==> src/rtl/ol_pkg.sv <==
// Shared types and constants for the borrow-save online adder.
// A digit {p,n} has value p - n; {1,1} is a legal alias for zero on inputs.
package ol_pkg;

  typedef logic [1:0] digit_t;

  localparam digit_t DIG_ZERO = 2'b00;
  localparam digit_t DIG_POS  = 2'b10;
  localparam digit_t DIG_NEG  = 2'b01;

  // Online delay of ol_add_digit in enabled cycles.
  localparam int DELTA = 2;

  typedef enum logic [1:0] {IDLE, RUN, FLUSH, DONE} state_t;

  // Signed value of one borrow-save digit.
  function automatic logic signed [2:0] dig_val(input digit_t d);
    logic signed [2:0] v;
    v = $signed({2'b00, d[1]}) - $signed({2'b00, d[0]});
    return v;
  endfunction

  // Canonical encoding of a value in {-1,0,1}; never produces {1,1}.
  function automatic digit_t dig_enc(input logic signed [1:0] v);
    digit_t d;
    case (v)
      2'sb01:  d = DIG_POS;
      2'sb11:  d = DIG_NEG;
      default: d = DIG_ZERO;
    endcase
    return d;
  endfunction

endpackage

==> src/rtl/ol_add_seq_ctrl_if.sv <==
// Operand/result handshake bundle for ol_add_seq_ctrl.
// With OL_ADD_STREAM_EN defined the bundle also carries the per-digit stream zd/zd_valid.
interface ol_add_seq_ctrl_if #(
  parameter int NDIG = 6
);
  logic                in_valid;
  logic                in_ready;
  logic [2*NDIG-1:0]   x;
  logic [2*NDIG-1:0]   y;
  logic                out_valid;
  logic                out_ready;
  logic [2*NDIG+1:0]   z;
  logic                busy;
`ifdef OL_ADD_STREAM_EN
  logic [1:0]          zd;
  logic                zd_valid;

  modport master (
    output in_valid, x, y, out_ready,
    input  in_ready, out_valid, z, busy, zd, zd_valid
  );

  modport slave (
    input  in_valid, x, y, out_ready,
    output in_ready, out_valid, z, busy, zd, zd_valid
  );
`else
  modport master (
    output in_valid, x, y, out_ready,
    input  in_ready, out_valid, z, busy
  );

  modport slave (
    input  in_valid, x, y, out_ready,
    output in_ready, out_valid, z, busy
  );
`endif
endinterface

==> src/rtl/ol_add_digit.sv <==
// Registered single-digit radix-2 online adder slice, MSD first, online delay 2.
// The digit sum a_i = x_i + y_i is split as a_i = 2*t_(i+1) + w_i, choosing the split of
// +-1 from the sign of the next lower a so that w_i + t_i always stays in {-1,0,1}.
// Output digit z_i = w_i + t_i therefore needs a_(i-2), which sets the delay of two.
module ol_add_digit
  import ol_pkg::*;
(
  input  logic   clk,
  input  logic   rst_n,
  input  logic   en,
  input  logic   first,
  input  digit_t xd,
  input  digit_t yd,
  output digit_t zd,
  output logic   zd_valid
);

  logic signed [2:0] a_cur;
  logic signed [2:0] a_p;
  logic signed [2:0] a_prev_reg;
  logic signed [1:0] w_reg;
  logic signed [1:0] w_p;
  logic signed [1:0] w_next;
  logic signed [1:0] t_next;
  logic signed [1:0] z_sum;
  logic              a_neg;
  digit_t            zd_reg;
  logic              zd_valid_reg;

  // Split the previous digit sum into transfer/interim parts and form the output digit.
  always_comb begin
    a_cur  = dig_val(xd) + dig_val(yd);
    a_p    = first ? 3'sd0 : a_prev_reg;
    w_p    = first ? 2'sd0 : w_reg;
    a_neg  = a_cur[2];
    t_next = 2'sd0;
    w_next = 2'sd0;
    case (a_p)
      3'sb010: t_next = 2'sb01;
      3'sb110: t_next = 2'sb11;
      3'sb001: begin
        if (a_neg) begin
          t_next = 2'sb00;
          w_next = 2'sb01;
        end else begin
          t_next = 2'sb01;
          w_next = 2'sb11;
        end
      end
      3'sb111: begin
        if (a_neg) begin
          t_next = 2'sb11;
          w_next = 2'sb01;
        end else begin
          t_next = 2'sb00;
          w_next = 2'sb11;
        end
      end
      default: begin
        t_next = 2'sb00;
        w_next = 2'sb00;
      end
    endcase
    z_sum = w_p + t_next;
  end

  // Pipeline state; the first enabled cycle only primes the pipe and yields no digit.
  always_ff @(posedge clk or negedge rst_n) begin
    if (!rst_n) begin
      a_prev_reg   <= 3'sd0;
      w_reg        <= 2'sd0;
      zd_reg       <= DIG_ZERO;
      zd_valid_reg <= 1'b0;
    end else begin
      zd_valid_reg <= en & ~first;
      if (en) begin
        a_prev_reg <= a_cur;
        w_reg      <= w_next;
        zd_reg     <= dig_enc(z_sum);
      end
    end
  end

  assign zd       = zd_reg;
  assign zd_valid = zd_valid_reg;

endmodule

==> src/rtl/ol_add_seq_ctrl.sv <==
// Sequencer for a digit-serial MSD-first borrow-save online adder built on one ol_add_digit.
// Streams NDIG operand digit pairs, flushes the online delay with zero digits, collects
// NDIG+1 sum digits into z and offers z over a valid/ready handshake.
// OL_ADD_STREAM_EN exposes each sum digit on zd/zd_valid as it is produced.
module ol_add_seq_ctrl
  import ol_pkg::*;
#(
  parameter int NDIG = 6
) (
  input logic              clk,
  input logic              rst_n,
  ol_add_seq_ctrl_if.slave bus
);

  localparam int W     = 2 * NDIG;
  localparam int ZW    = 2 * NDIG + 2;
  localparam int CNT_W = $clog2(NDIG + 1);

  // FLUSH spends DELTA enabled cycles plus one drain cycle in which the last
  // registered slice digit is shifted into z, so z is complete on entry to DONE.
  localparam logic [CNT_W-1:0] RUN_LAST   = CNT_W'(NDIG - 1);
  localparam logic [CNT_W-1:0] FLUSH_LAST = CNT_W'(DELTA);

  state_t           state_reg;
  state_t           state_next;
  logic [CNT_W-1:0] cnt_reg;
  logic [CNT_W-1:0] cnt_next;
  logic [W-1:0]     xs_reg;
  logic [W-1:0]     ys_reg;
  logic [ZW-1:0]    z_reg;
  logic             accept;
  logic             slice_en;
  logic             slice_first;
  digit_t           slice_xd;
  digit_t           slice_yd;
  digit_t           slice_zd;
  logic             slice_zd_valid;

  // State and digit counter registers.
  always_ff @(posedge clk or negedge rst_n) begin
    if (!rst_n) begin
      state_reg <= IDLE;
      cnt_reg   <= '0;
    end else begin
      state_reg <= state_next;
      cnt_reg   <= cnt_next;
    end
  end

  // Next-state logic and slice drive.
  always_comb begin
    state_next  = state_reg;
    cnt_next    = cnt_reg;
    accept      = 1'b0;
    slice_en    = 1'b0;
    slice_first = 1'b0;
    slice_xd    = DIG_ZERO;
    slice_yd    = DIG_ZERO;
    case (state_reg)
      IDLE: begin
        if (bus.in_valid) begin
          accept     = 1'b1;
          state_next = RUN;
          cnt_next   = '0;
        end
      end
      RUN: begin
        slice_en    = 1'b1;
        slice_first = (cnt_reg == '0);
        slice_xd    = xs_reg[W-1 -: 2];
        slice_yd    = ys_reg[W-1 -: 2];
        if (cnt_reg == RUN_LAST) begin
          state_next = FLUSH;
          cnt_next   = '0;
        end else begin
          cnt_next = cnt_reg + 1'b1;
        end
      end
      FLUSH: begin
        slice_en = (cnt_reg != FLUSH_LAST);
        if (cnt_reg == FLUSH_LAST) begin
          state_next = DONE;
          cnt_next   = '0;
        end else begin
          cnt_next = cnt_reg + 1'b1;
        end
      end
      DONE: begin
        if (bus.out_ready) begin
          state_next = IDLE;
        end
      end
      default: begin
        state_next = IDLE;
        cnt_next   = '0;
      end
    endcase
  end

  // Operand shift registers: latch on acceptance, then present the next digit each RUN cycle.
  always_ff @(posedge clk or negedge rst_n) begin
    if (!rst_n) begin
      xs_reg <= '0;
      ys_reg <= '0;
    end else if (accept) begin
      xs_reg <= bus.x;
      ys_reg <= bus.y;
    end else if (state_reg == RUN) begin
      xs_reg <= {xs_reg[W-3:0], DIG_ZERO};
      ys_reg <= {ys_reg[W-3:0], DIG_ZERO};
    end
  end

  // Result shift register: digits arrive MSD first, so after NDIG+1 shifts the MSD is on top.
  always_ff @(posedge clk or negedge rst_n) begin
    if (!rst_n) begin
      z_reg <= '0;
    end else if (slice_zd_valid) begin
      z_reg <= {z_reg[ZW-3:0], slice_zd};
    end
  end

  ol_add_digit u_digit (
    .clk      (clk),
    .rst_n    (rst_n),
    .en       (slice_en),
    .first    (slice_first),
    .xd       (slice_xd),
    .yd       (slice_yd),
    .zd       (slice_zd),
    .zd_valid (slice_zd_valid)
  );

  assign bus.in_ready  = (state_reg == IDLE);
  assign bus.busy      = (state_reg != IDLE);
  assign bus.out_valid = (state_reg == DONE);
  assign bus.z         = z_reg;

`ifdef OL_ADD_STREAM_EN
  assign bus.zd       = slice_zd;
  assign bus.zd_valid = slice_zd_valid;
`else
  // Digits are only visible through the packed z.
`endif

endmodule

==> src/flat_wrapper.sv <==
// flat-port wrapper written by rule: the top's interface ports become plain ports
module ol_add_seq_ctrl_flat import ol_pkg::*;
#(
  parameter int NDIG = 6
)
  (clk, rst_n, bus_in_valid, bus_x, bus_y, bus_out_ready, bus_in_ready, bus_out_valid, bus_z, bus_busy);
  ol_add_seq_ctrl_if #(.NDIG(NDIG)) bus_i ();
  input logic clk;
  input logic rst_n;
  input wire logic [$bits(bus_i.in_valid)-1:0] bus_in_valid;
  input wire logic [$bits(bus_i.x)-1:0] bus_x;
  input wire logic [$bits(bus_i.y)-1:0] bus_y;
  input wire logic [$bits(bus_i.out_ready)-1:0] bus_out_ready;
  output wire logic [$bits(bus_i.in_ready)-1:0] bus_in_ready;
  output wire logic [$bits(bus_i.out_valid)-1:0] bus_out_valid;
  output wire logic [$bits(bus_i.z)-1:0] bus_z;
  output wire logic [$bits(bus_i.busy)-1:0] bus_busy;
  assign bus_i.in_valid = bus_in_valid;
  assign bus_i.x = bus_x;
  assign bus_i.y = bus_y;
  assign bus_i.out_ready = bus_out_ready;
  assign bus_in_ready = bus_i.in_ready;
  assign bus_out_valid = bus_i.out_valid;
  assign bus_z = bus_i.z;
  assign bus_busy = bus_i.busy;
  ol_add_seq_ctrl #(.NDIG(NDIG)) u_core (.clk(clk), .rst_n(rst_n), .bus(bus_i));
endmodule
==> config.mk <==
export PLATFORM = asap7
export DESIGN_NAME = ol_add_seq_ctrl_flat
export DESIGN_NICKNAME = d
export VERILOG_FILES = /design/src/rtl/ol_pkg.sv /design/src/rtl/ol_add_seq_ctrl_if.sv /design/src/rtl/ol_add_digit.sv /design/src/rtl/ol_add_seq_ctrl.sv /design/src/flat_wrapper.sv
export SDC_FILE = /design/constraint.sdc
export NUM_CORES = 1
export LEC_CHECK = 0
export ABC_CLOCK_PERIOD_IN_PS = 400
export BUFFER_PORTS_ARGS = -buffer_cell BUFx2_ASAP7_75t_R
export CORE_MARGIN = 2
export CORE_UTILIZATION = 30
export CORNER = WC
export CTS_CLUSTER_DIAMETER = 15
export DETAILED_ROUTE_END_ITERATION = 8
export SETUP_SLACK_MARGIN = 30.0
export SYNTH_ARGS = -nofsm -noshare
export SYNTH_HDL_FRONTEND = slang
export SYNTH_SLANG_ARGS = --single-unit
==> constraint.sdc <==
# times in ps, capacitances in fF
create_clock -name clk -period 400 [get_ports clk]
set_input_delay 0 -clock clk [delete_from_list [all_inputs] [get_ports clk]]
set_output_delay 0 -clock clk [all_outputs]
set_load 1 [all_outputs]
==> results.sh, run 1 <==
export IMPL_post_route_min_period_ps=380.3
export IMPL_via_count=2944
export IMPL_fin_crit_sh_pct=95.06
export IMPL_fin_util_pct=42.46
export IMPL_setup_viol=0
export IMPL_wl_m3_um=378
export IMPL_drtIter0Drc=98
export IMPL_setup_tns_final_ps=0
export IMPL_netlist_area_um2=37.73
export IMPL_place_ws_ps=19.27
export IMPL_status="complete, but fails checks"
export IMPL_r2r_slack_ps=20
export IMPL_final_common_cell="BUFx2"
export IMPL_rows=40
export IMPL_finalHoldViolCount=12
export IMPL_drive_above_1_share_pct=41.31
export IMPL_clk_pin_slew_ps=42
export IMPL_drt_total_wl_um=787
export IMPL_r2r_start="u_core.ys_reg[10]"
export IMPL_htreeDepth=2
export IMPL_cp_end_kind="flip-flop"
export IMPL_synth_fa_ha_area_share_pct=0
export IMPL_drc_errors=0
export IMPL_avgSynthCellArea_um2=0.1451
export IMPL_arrival_ps=457
export IMPL_critPathLaunchType="flip-flop"
export IMPL_clock_path_buffers=2
export IMPL_worstSetupStartpoint="u_core.ys_reg[10]"
export IMPL_die_area_um2=231.5
export IMPL_numPlacedInstances=433
export IMPL_gp_congestion=0.5591
export IMPL_die_y_um=15.22
export IMPL_antenna_cells=0
export IMPL_final_cells=506
export IMPL_grt_start_max_net_pins=52
export IMPL_r2r_end="u_core.u_digit.zd[1]"
export IMPL_ys_warn_count=1
export IMPL_clock_skew_ps=6.821
export IMPL_required_ps=477
export IMPL_cap_violations=0
export IMPL_insertion_delay_ps=84
export IMPL_rsz0062_at_grt="true"
export IMPL_yosys_area_share_simple_pct=11.05
export IMPL_postPlaceCellArea_um2=45.36
export IMPL_grt_pass1_wl_um=1277
export IMPL_grt_overflow_total=0
export IMPL_leakage_nw=448.0
export IMPL_hold_path_class="primary input to asynchronous set/reset pin"
export IMPL_grt_pass1_vias=2708
export IMPL_power_density_nw_per_um2=11930
export IMPL_port_buffers=44
export IMPL_fmax_mhz=2630
export IMPL_holdWs_ps=-5.148
export IMPL_wl_m2_um=319
export IMPL_ys_seq_area_share_pct=51.24
export IMPL_layout_common_cells="BUFx2, DFFASRHQNx1, TIEHIx1, INVx1, AO21x1"
export IMPL_largest_register_ffs=14
export IMPL_final_area_um2=51.02
export IMPL_cts_tree="built"
export IMPL_worst_slack_ps=19.75
export IMPL_wire_per_inst_um=1.555
export IMPL_maxSlewHeadroom_pct=25.84
export IMPL_first_pass_iters=4
export IMPL_start_util_pct=31.41
export IMPL_ios=45
export IMPL_yosysUniqueCellTypes=30
export IMPL_grt_usage_pct=4.161
export IMPL_synth_seq_cells=51
export IMPL_area_growth_pct=35.20
export IMPL_chipWidth_um=15.22
export IMPL_synthXorXnorAreaFrac_pct=2.666
export IMPL_setup_worst_path_end="u_core.u_digit.zd[1]"
export IMPL_dp_hpwl_um=536.6
export IMPL_tightest_slew_ps=237.3
export IMPL_reg2regPathDepth=6
export IMPL_antenna_left=0
export IMPL_cts_root_buf="BUFx4"
export IMPL_clock_sinks=51
export IMPL_nets=454
export IMPL_violations="negative hold slack"
export IMPL_dr_wl_m4_um=75
export IMPL_core_um2=120.1
export IMPL_synth_compound_area_share_pct=24.81
export IMPL_numCtsBuffers=5
export IMPL_synth_comb_area_leader="compound AO/OA/AOI/OAI gates"
export IMPL_netlist_instances=260
export IMPL_crit_fanout=4
export IMPL_final_max_slew_viol_count=0
export IMPL_ir_worst_vdd_mv=4.405
export IMPL_vias_per_cell=5.818
export IMPL_critPathKind="flip-flop to flip-flop"
==> cells in the mapped netlist, drive strengths merged <==
cell type | instances | share of area [%]
OAI21 | 2 | 0.62
BUF | 19 | 3.9
AOI211 | 2 | 0.93
AOI22 | 1 | 0.39
OR3 | 5 | 1.2
OA211 | 4 | 1.2
NOR2 | 11 | 2.9
TIEHI | 1 | 0.12
DFFASRHQN | 51 | 51
XOR2 | 1 | 0.43
AO22 | 1 | 0.35
AND2 | 5 | 1.3
OA21 | 21 | 5.7
INV | 52 | 6.2
AO221 | 6 | 2.3
XNOR2 | 5 | 2.2
AOI21 | 2 | 0.62
AND4 | 2 | 0.58
AO21 | 24 | 5.6
AND3 | 4 | 0.93
NAND2 | 18 | 4.2
AO32 | 23 | 7.1
==> metal layers <==
| metal | global-route usage, % | vias to the layer above | share of wire, % |
|---|---|---|---|
| M1 | - | 1148 | - |
| M2 | 9.289 | 1637 | 41 |
| M3 | 8.150 | 140 | 48 |
| M4 | 1.929 | 19 | 9.5 |
| M5 | 0.9702 | 0 | 1.9 |
| M6 | 0 | 0 | 0 |
| M7 | 0 | - | 0 |
==> power breakdown <==
group,switching [mW],leakage [nW],internal (mW),total [mW]
clock network,0.0358,10.3,0.0205,0.0563
registers,0.0282,118,0.186,0.215
logic,0.165,320,0.172,0.338
total,0.229,448,0.379,0.609
==> repair_timing <==
action	4_1_cts	5_1_grt
endpoints found under the setup margin	9	10
hold endpoints to repair	79	2
hold buffers	59	2
setup buffers	2	3
pin swaps	2	0
resized for setup	3	6
==> worst min path at each step <==
stage,from,endpoint,depth (start not counted)
after global routing,bus_x[3],u_core.xs_reg[3],4
after floorplan,rst_n,u_core.bus.z[0],0
final,rst_n,u_core.bus.z[13],3
after detailed placement,bus_x[0],u_core.xs_reg[0],2
after CTS,bus_x[2],u_core.xs_reg[2],4
after global placement,bus_y[0],u_core.ys_reg[0],2
==> worst max-delay path, cell delays in order, from the launching register on <==
cell,delay (ps)
DFFASRHQNx1,99
INVx2,20
OA211x2,63
OA211x2,52
AO221x1,54
XNOR2x1,35
AO32x1,49
==> per-stage QoR <==
stage | power (mW) | hold slack, ps
after floorplan | 0.4861 | -28.25
after global placement | 0.5344 | 36.55
after detailed placement | 0.5370 | 36.53
after CTS | 0.6050 | 0.3845
after global routing | 0.6377 | 0.8006
final | 0.6086 | -5.148
==> final cells by class <==
cell class	count	area (um^2)
tie	51	2.231
clock inverter	1	0.07290
clock buffer	6	0.5832
tap	80	2.333
inverter	52	2.333
fill	587	69.12
multi-input combinational	137	14.54
timing repair buffer	128	9.594
sequential	51	19.33
==> cells by family after synthesis <==
family	Yosys count
flops	51
compound gates	86
buf+inv	71
other cells	1
simple gates	45
xor+xnor	6
(Power assumes the default switching activity.)
==> run 2: changes to the inputs <==
Settings changed: RECOVER_POWER set to 25.
==> run 2 against run 1 <==
The run ends with max-slew violations unresolved; via count unchanged; critical path type unchanged; combinational power barely moved; largest cell class unchanged; utilization is essentially flat; hold slack better by 9.4 ps; routed wire length is the same; final area hardly changed; flip-flop and latch count is the same; largest power group unchanged.
==> results.sh, run 2 (synthesized netlist as in run 1, its figures left out) <==
export IMPL_grt_overflow_total=0
export IMPL_setup_tns_final_ps=0
export IMPL_finalHoldViolCount=0
export IMPL_nets=454
export IMPL_via_count=2944
export IMPL_maxSlewHeadroom_pct=-7.529
export IMPL_cts_root_buf="BUFx4"
export IMPL_numCtsBuffers=5
export IMPL_drtIter0Drc=98
export IMPL_grt_pass1_vias=2708
export IMPL_antenna_cells=0
export IMPL_cts_tree="built"
export IMPL_status="complete, but fails checks"
export IMPL_numPlacedInstances=433
export IMPL_chipWidth_um=15.22
export IMPL_port_buffers=44
export IMPL_insertion_delay_ps=84
export IMPL_fillCellCount=588
export IMPL_required_ps=477
export IMPL_cp_end_kind="flip-flop"
export IMPL_seqCellArea_um2=19.33
export IMPL_die_area_um2=231.5
export IMPL_drc_errors=0
export IMPL_gp_congestion=0.5591
export IMPL_dp_hpwl_um=536.6
export IMPL_cap_violations=0
export IMPL_fin_crit_sh_pct=95.06
export IMPL_clock_path_buffers=2
export IMPL_multiInputGateArea_um2=14.54
export IMPL_final_max_slew_viol_count=52
export IMPL_crit_fanout=4
export IMPL_layout_common_cells="BUFx2, DFFASRHQNx1, TIEHIx1, INVx1, AO21x1"
export IMPL_leakage_nw=447.5
export IMPL_clock_sinks=51
export IMPL_critPathKind="flip-flop to flip-flop"
export IMPL_fmax_mhz=2630
export IMPL_tightest_slew_ps=344.1
export IMPL_drive_above_1_share_pct=41.31
export IMPL_arrival_ps=457
export IMPL_critPathLaunchType="flip-flop"
export IMPL_htreeDepth=2
export IMPL_start_util_pct=31.41
export IMPL_post_route_min_period_ps=380.3
export IMPL_ir_worst_vdd_mv=4.406
export IMPL_rsz0062_at_grt="true"
export IMPL_power_density_nw_per_um2=11930
export IMPL_setup_viol=0
export IMPL_drt_total_wl_um=787
export IMPL_hold_path_class="primary input to flip-flop"
export IMPL_first_pass_iters=4
export IMPL_clk_pin_slew_ps=42
export IMPL_largest_register_ffs=14
export IMPL_rows=40
export IMPL_grt_pass1_wl_um=1277
export IMPL_final_common_cell="BUFx2"
export IMPL_area_growth_pct=35.16
export IMPL_vias_per_cell=5.818
export IMPL_antenna_left=0
export IMPL_die_y_um=15.22
export IMPL_holdWs_ps=4.301
export IMPL_wire_per_inst_um=1.555
export IMPL_grt_start_max_net_pins=52
export IMPL_final_cells=506
export IMPL_clock_skew_ps=6.821
export IMPL_grt_usage_pct=4.161
export IMPL_ios=45
export IMPL_violations="max-slew violations"
export IMPL_core_um2=120.1
-- run 2: per-layer routing --
layer / GRT usage (%) / wire (um) / vias to the layer above
M7: 0 / 0 / -
M6: 0 / 0 / 0
M5: 0.9702 / 15 / 0
M4: 1.929 / 75 / 19
M3: 8.150 / 378 / 140
M2: 9.289 / 319 / 1637
M1: - / - / 1148
-- run 2: area by class of cell --
type | count | area share (%)
Sequential cell | 51 | 37.91
Multi-Input combinational cell | 137 | 28.50
Timing Repair Buffer | 128 | 18.78
Inverter | 52 | 4.574
Tap cell | 80 | 4.574
Tie cell | 51 | 4.374
Clock buffer | 6 | 1.144
Clock inverter | 1 | 0.1429
-- run 2: worst paths after layout --
path,from,endpoint,slack [ps],cells past startpoint
max,u_core.ys_reg[10],u_core.u_digit.zd[1],20,6
min,bus_x[3],u_core.xs_reg[3],4,4
max reg2reg,u_core.ys_reg[10],u_core.u_digit.zd[1],20,6
min reg2reg,u_core.u_digit.zd[1],u_core.bus.z[1],100,2
max in group asynchronous,rst_n,u_core.ys_reg[1],296,3
min in group asynchronous,rst_n,u_core.bus.z[13],30,3
-- run 2: critical path, stage by stage, from the launching register on --
cell         delay (ps)
DFFASRHQNx1          99
INVx2                20
OA211x2              63
OA211x2              52
AO221x1              54
XNOR2x1              35
AO32x1               49
-- run 2: timing repair --
item / CTS / global route
resized for setup: 3 / 6
pin swaps: 2 / 0
endpoints found under the hold margin: 79 / 2
setup buffers: 2 / 3
setup endpoints to repair: 9 / 10
hold buffers: 59 / 2
-- run 2: power by group --
| group | switching, mW | internal, mW |
|---|---|---|
| clock | 0.0358 | 0.0205 |
| sequential | 0.0282 | 0.186 |
| combinational | 0.165 | 0.172 |
| total | 0.229 | 0.379 |
-- run 2: per-stage QoR --
stage	util, %	total power [mW]	setup slack [ps]	instance area [um^2]
detailed placement	37.75	0.5370	19.27	45.36
global placement	37.75	0.5344	23.63	45.36
CTS	42.06	0.6050	20.79	50.53
global route	42.45	0.6377	9.478	51.00
floorplan	-	0.4861	6.112	39.92
finish	42.45	0.6086	19.75	51.00
==> run 3: changes to the inputs <==
Settings changed: PLACE_DENSITY set to 0.57.
==> run 3 against run 2 <==
The run now ends clean; combinational power is 1% higher; clock-buffer cell count is 2 higher; utilization is 0.51 points higher; largest power group unchanged; highest routed layer unchanged.
==> results.sh, run 3 (synthesized netlist as in run 1, its figures left out) <==
export IMPL_largest_register_ffs=14
export IMPL_dp_hpwl_um=557.5
export IMPL_cp_num_buf_inv=0
export IMPL_numPlacedInstances=432
export IMPL_path_cells="AND2x4 > OA211x2 > AO221x1 > XNOR2x1 > AO32x1"
export IMPL_fmax_mhz=2624
export IMPL_htreeDepth=2
export IMPL_layout_common_cells="BUFx2, DFFASRHQNx1, TIEHIx1, INVx1, AO21x1"
export IMPL_max_stage_delay_ps=128
export IMPL_antenna_left=0
export IMPL_grt_start_max_net_pins=29
export IMPL_cp_end_kind="flip-flop"
export IMPL_fin_crit_sh_pct=95.27
export IMPL_cap_violations=0
export IMPL_setup_viol=0
export IMPL_leakage_nw=461.9
export IMPL_required_ps=456
export IMPL_tightest_slew_ps=176.3
export IMPL_core_um2=120.1
export IMPL_chipWidth_um=15.22
export IMPL_numCtsBuffers=5
export IMPL_grt_pass1_vias=2790
export IMPL_hold_path_class="primary input to flip-flop"
export IMPL_area_growth_pct=36.79
export IMPL_power_density_nw_per_um2=12140
export IMPL_clock_sinks=51
export IMPL_drc_errors=0
export IMPL_post_route_min_period_ps=381.1
export IMPL_ios=45
export IMPL_antenna_cells=0
export IMPL_crit_fanout=5
export IMPL_drive_above_1_share_pct=42.00
export IMPL_ir_worst_vdd_mv=6.108
export IMPL_nets=458
export IMPL_start_util_pct=31.41
export IMPL_clock_path_buffers=2
export IMPL_critPathKind="flip-flop to flip-flop"
export IMPL_critPathLaunchType="flip-flop"
export IMPL_port_buffers=44
export IMPL_final_max_slew_viol_count=0
export IMPL_cpLargestDelayFamily="compound AO/OA/AOI/OAI gates"
export IMPL_rows=40
export IMPL_drtIter0Drc=118
export IMPL_die_area_um2=231.5
export IMPL_cts_tree="built"
export IMPL_clock_skew_ps=5.704
export IMPL_drt_total_wl_um=791
export IMPL_final_common_cell="BUFx2"
export IMPL_clk_pin_slew_ps=41
export IMPL_slowest_stage="DFFASRHQNx1"
export IMPL_rsz0062_at_grt="true"
export IMPL_status="completed"
export IMPL_cts_root_buf="BUFx4"
export IMPL_grt_overflow_total=0
export IMPL_finalHoldViolCount=0
export IMPL_via_count=2925
export IMPL_insertion_delay_ps=84
export IMPL_arrival_ps=437
export IMPL_wire_per_inst_um=1.548
export IMPL_grt_pass1_wl_um=1307
export IMPL_final_cells=511
export IMPL_first_pass_iters=4
export IMPL_die_y_um=15.22
export IMPL_grt_usage_pct=4.205
export IMPL_maxSlewHeadroom_pct=44.92
export IMPL_vias_per_cell=5.724
export IMPL_setup_tns_final_ps=0
export IMPL_gp_congestion=0.5400
## run 3: cell types whose count changed in the layout (fill, tap and decap cells not counted)
cell | before | now
BUFx6f | 2 | 4
BUFx3 | 1 | 2
INVx3 | 1 | 0
BUFx10 | 0 | 1
BUFx2 | 124 | 127
BUFx5 | 1 | 0
## run 3: through the flow
stage / power, mW / setup slack (ps) / hold WS (ps) / instance area (um^2) / utilization [%]
final: 0.6267 / 18.91 / 3.830 / 51.61 / 42.96
after global routing: 0.6562 / 10.93 / 1.436 / 51.61 / 42.96
after CTS: 0.6198 / 20.38 / 0.1636 / 50.99 / 42.44
after detailed placement: 0.5386 / 18.63 / 36.62 / 45.42 / 37.80
after global placement: 0.5361 / 23.08 / 36.23 / 45.42 / 37.80
after floorplan: 0.4861 / 6.112 / -28.25 / 39.92 / -
## run 3: repair_timing
action,4_1_cts,5_1_grt
pin swaps,1,3
endpoints found under the hold margin,53,3
setup endpoints to repair,11,7
resized for setup,2,5
hold buffers,62,3
cloned,0,0
setup buffers,2,4
## run 3: layer usage
metal	routed length, um	global-route usage (%)	share of wire (%)	vias up
M1	-	-	-	1157
M2	312	9.189	39	1597
M3	378	8.320	48	147
M4	83	2.168	10	24
M5	16	0.8643	2.0	0
M6	0	0	0	0
M7	0	0	0	-
## run 3: layout make-up
| class | instances | area, um^2 |
|---|---|---|
| Fill cell | 612 | 68.53 |
| Timing Repair Buffer | 132 | 9.987 |
| Tie cell | 51 | 2.231 |
| Clock buffer | 8 | 0.8602 |
| Sequential cell | 51 | 19.33 |
| Multi-Input combinational cell | 137 | 14.54 |
| Tap cell | 80 | 2.333 |
| Inverter | 52 | 2.333 |
## run 3: power breakdown
group	internal, mW	total (mW)	switching [mW]	leakage [nW]
Sequential	0.186	0.218	0.0319	118
Clock	0.0297	0.0650	0.0353	14.4
Combinational	0.180	0.343	0.163	330
Total	0.396	0.627	0.230	462
## run 3: worst register-to-register path, stage delays in order (launching register included)
cell and delay [ps]:
DFFASRHQNx1 128, AND2x4 53, OA211x2 56, AO221x1 54, XNOR2x1 22, AO32x1 40
## run 3: final timing paths
check | slack, ps | cells past startpoint | start | endpoint
max in group asynchronous | 316 | 5 | rst_n | u_core.ys_reg[7]
max reg2reg | 19 | 5 | u_core.state_reg[1] | u_core.u_digit.zd[1]
min | 4 | 4 | bus_y[2] | u_core.ys_reg[2]
max | 19 | 5 | u_core.state_reg[1] | u_core.u_digit.zd[1]
min reg2reg | 99 | 2 | u_core.u_digit.zd[1] | u_core.bus.z[1]
min in group asynchronous | 34 | 5 | rst_n | u_core.u_digit.w_reg[0]
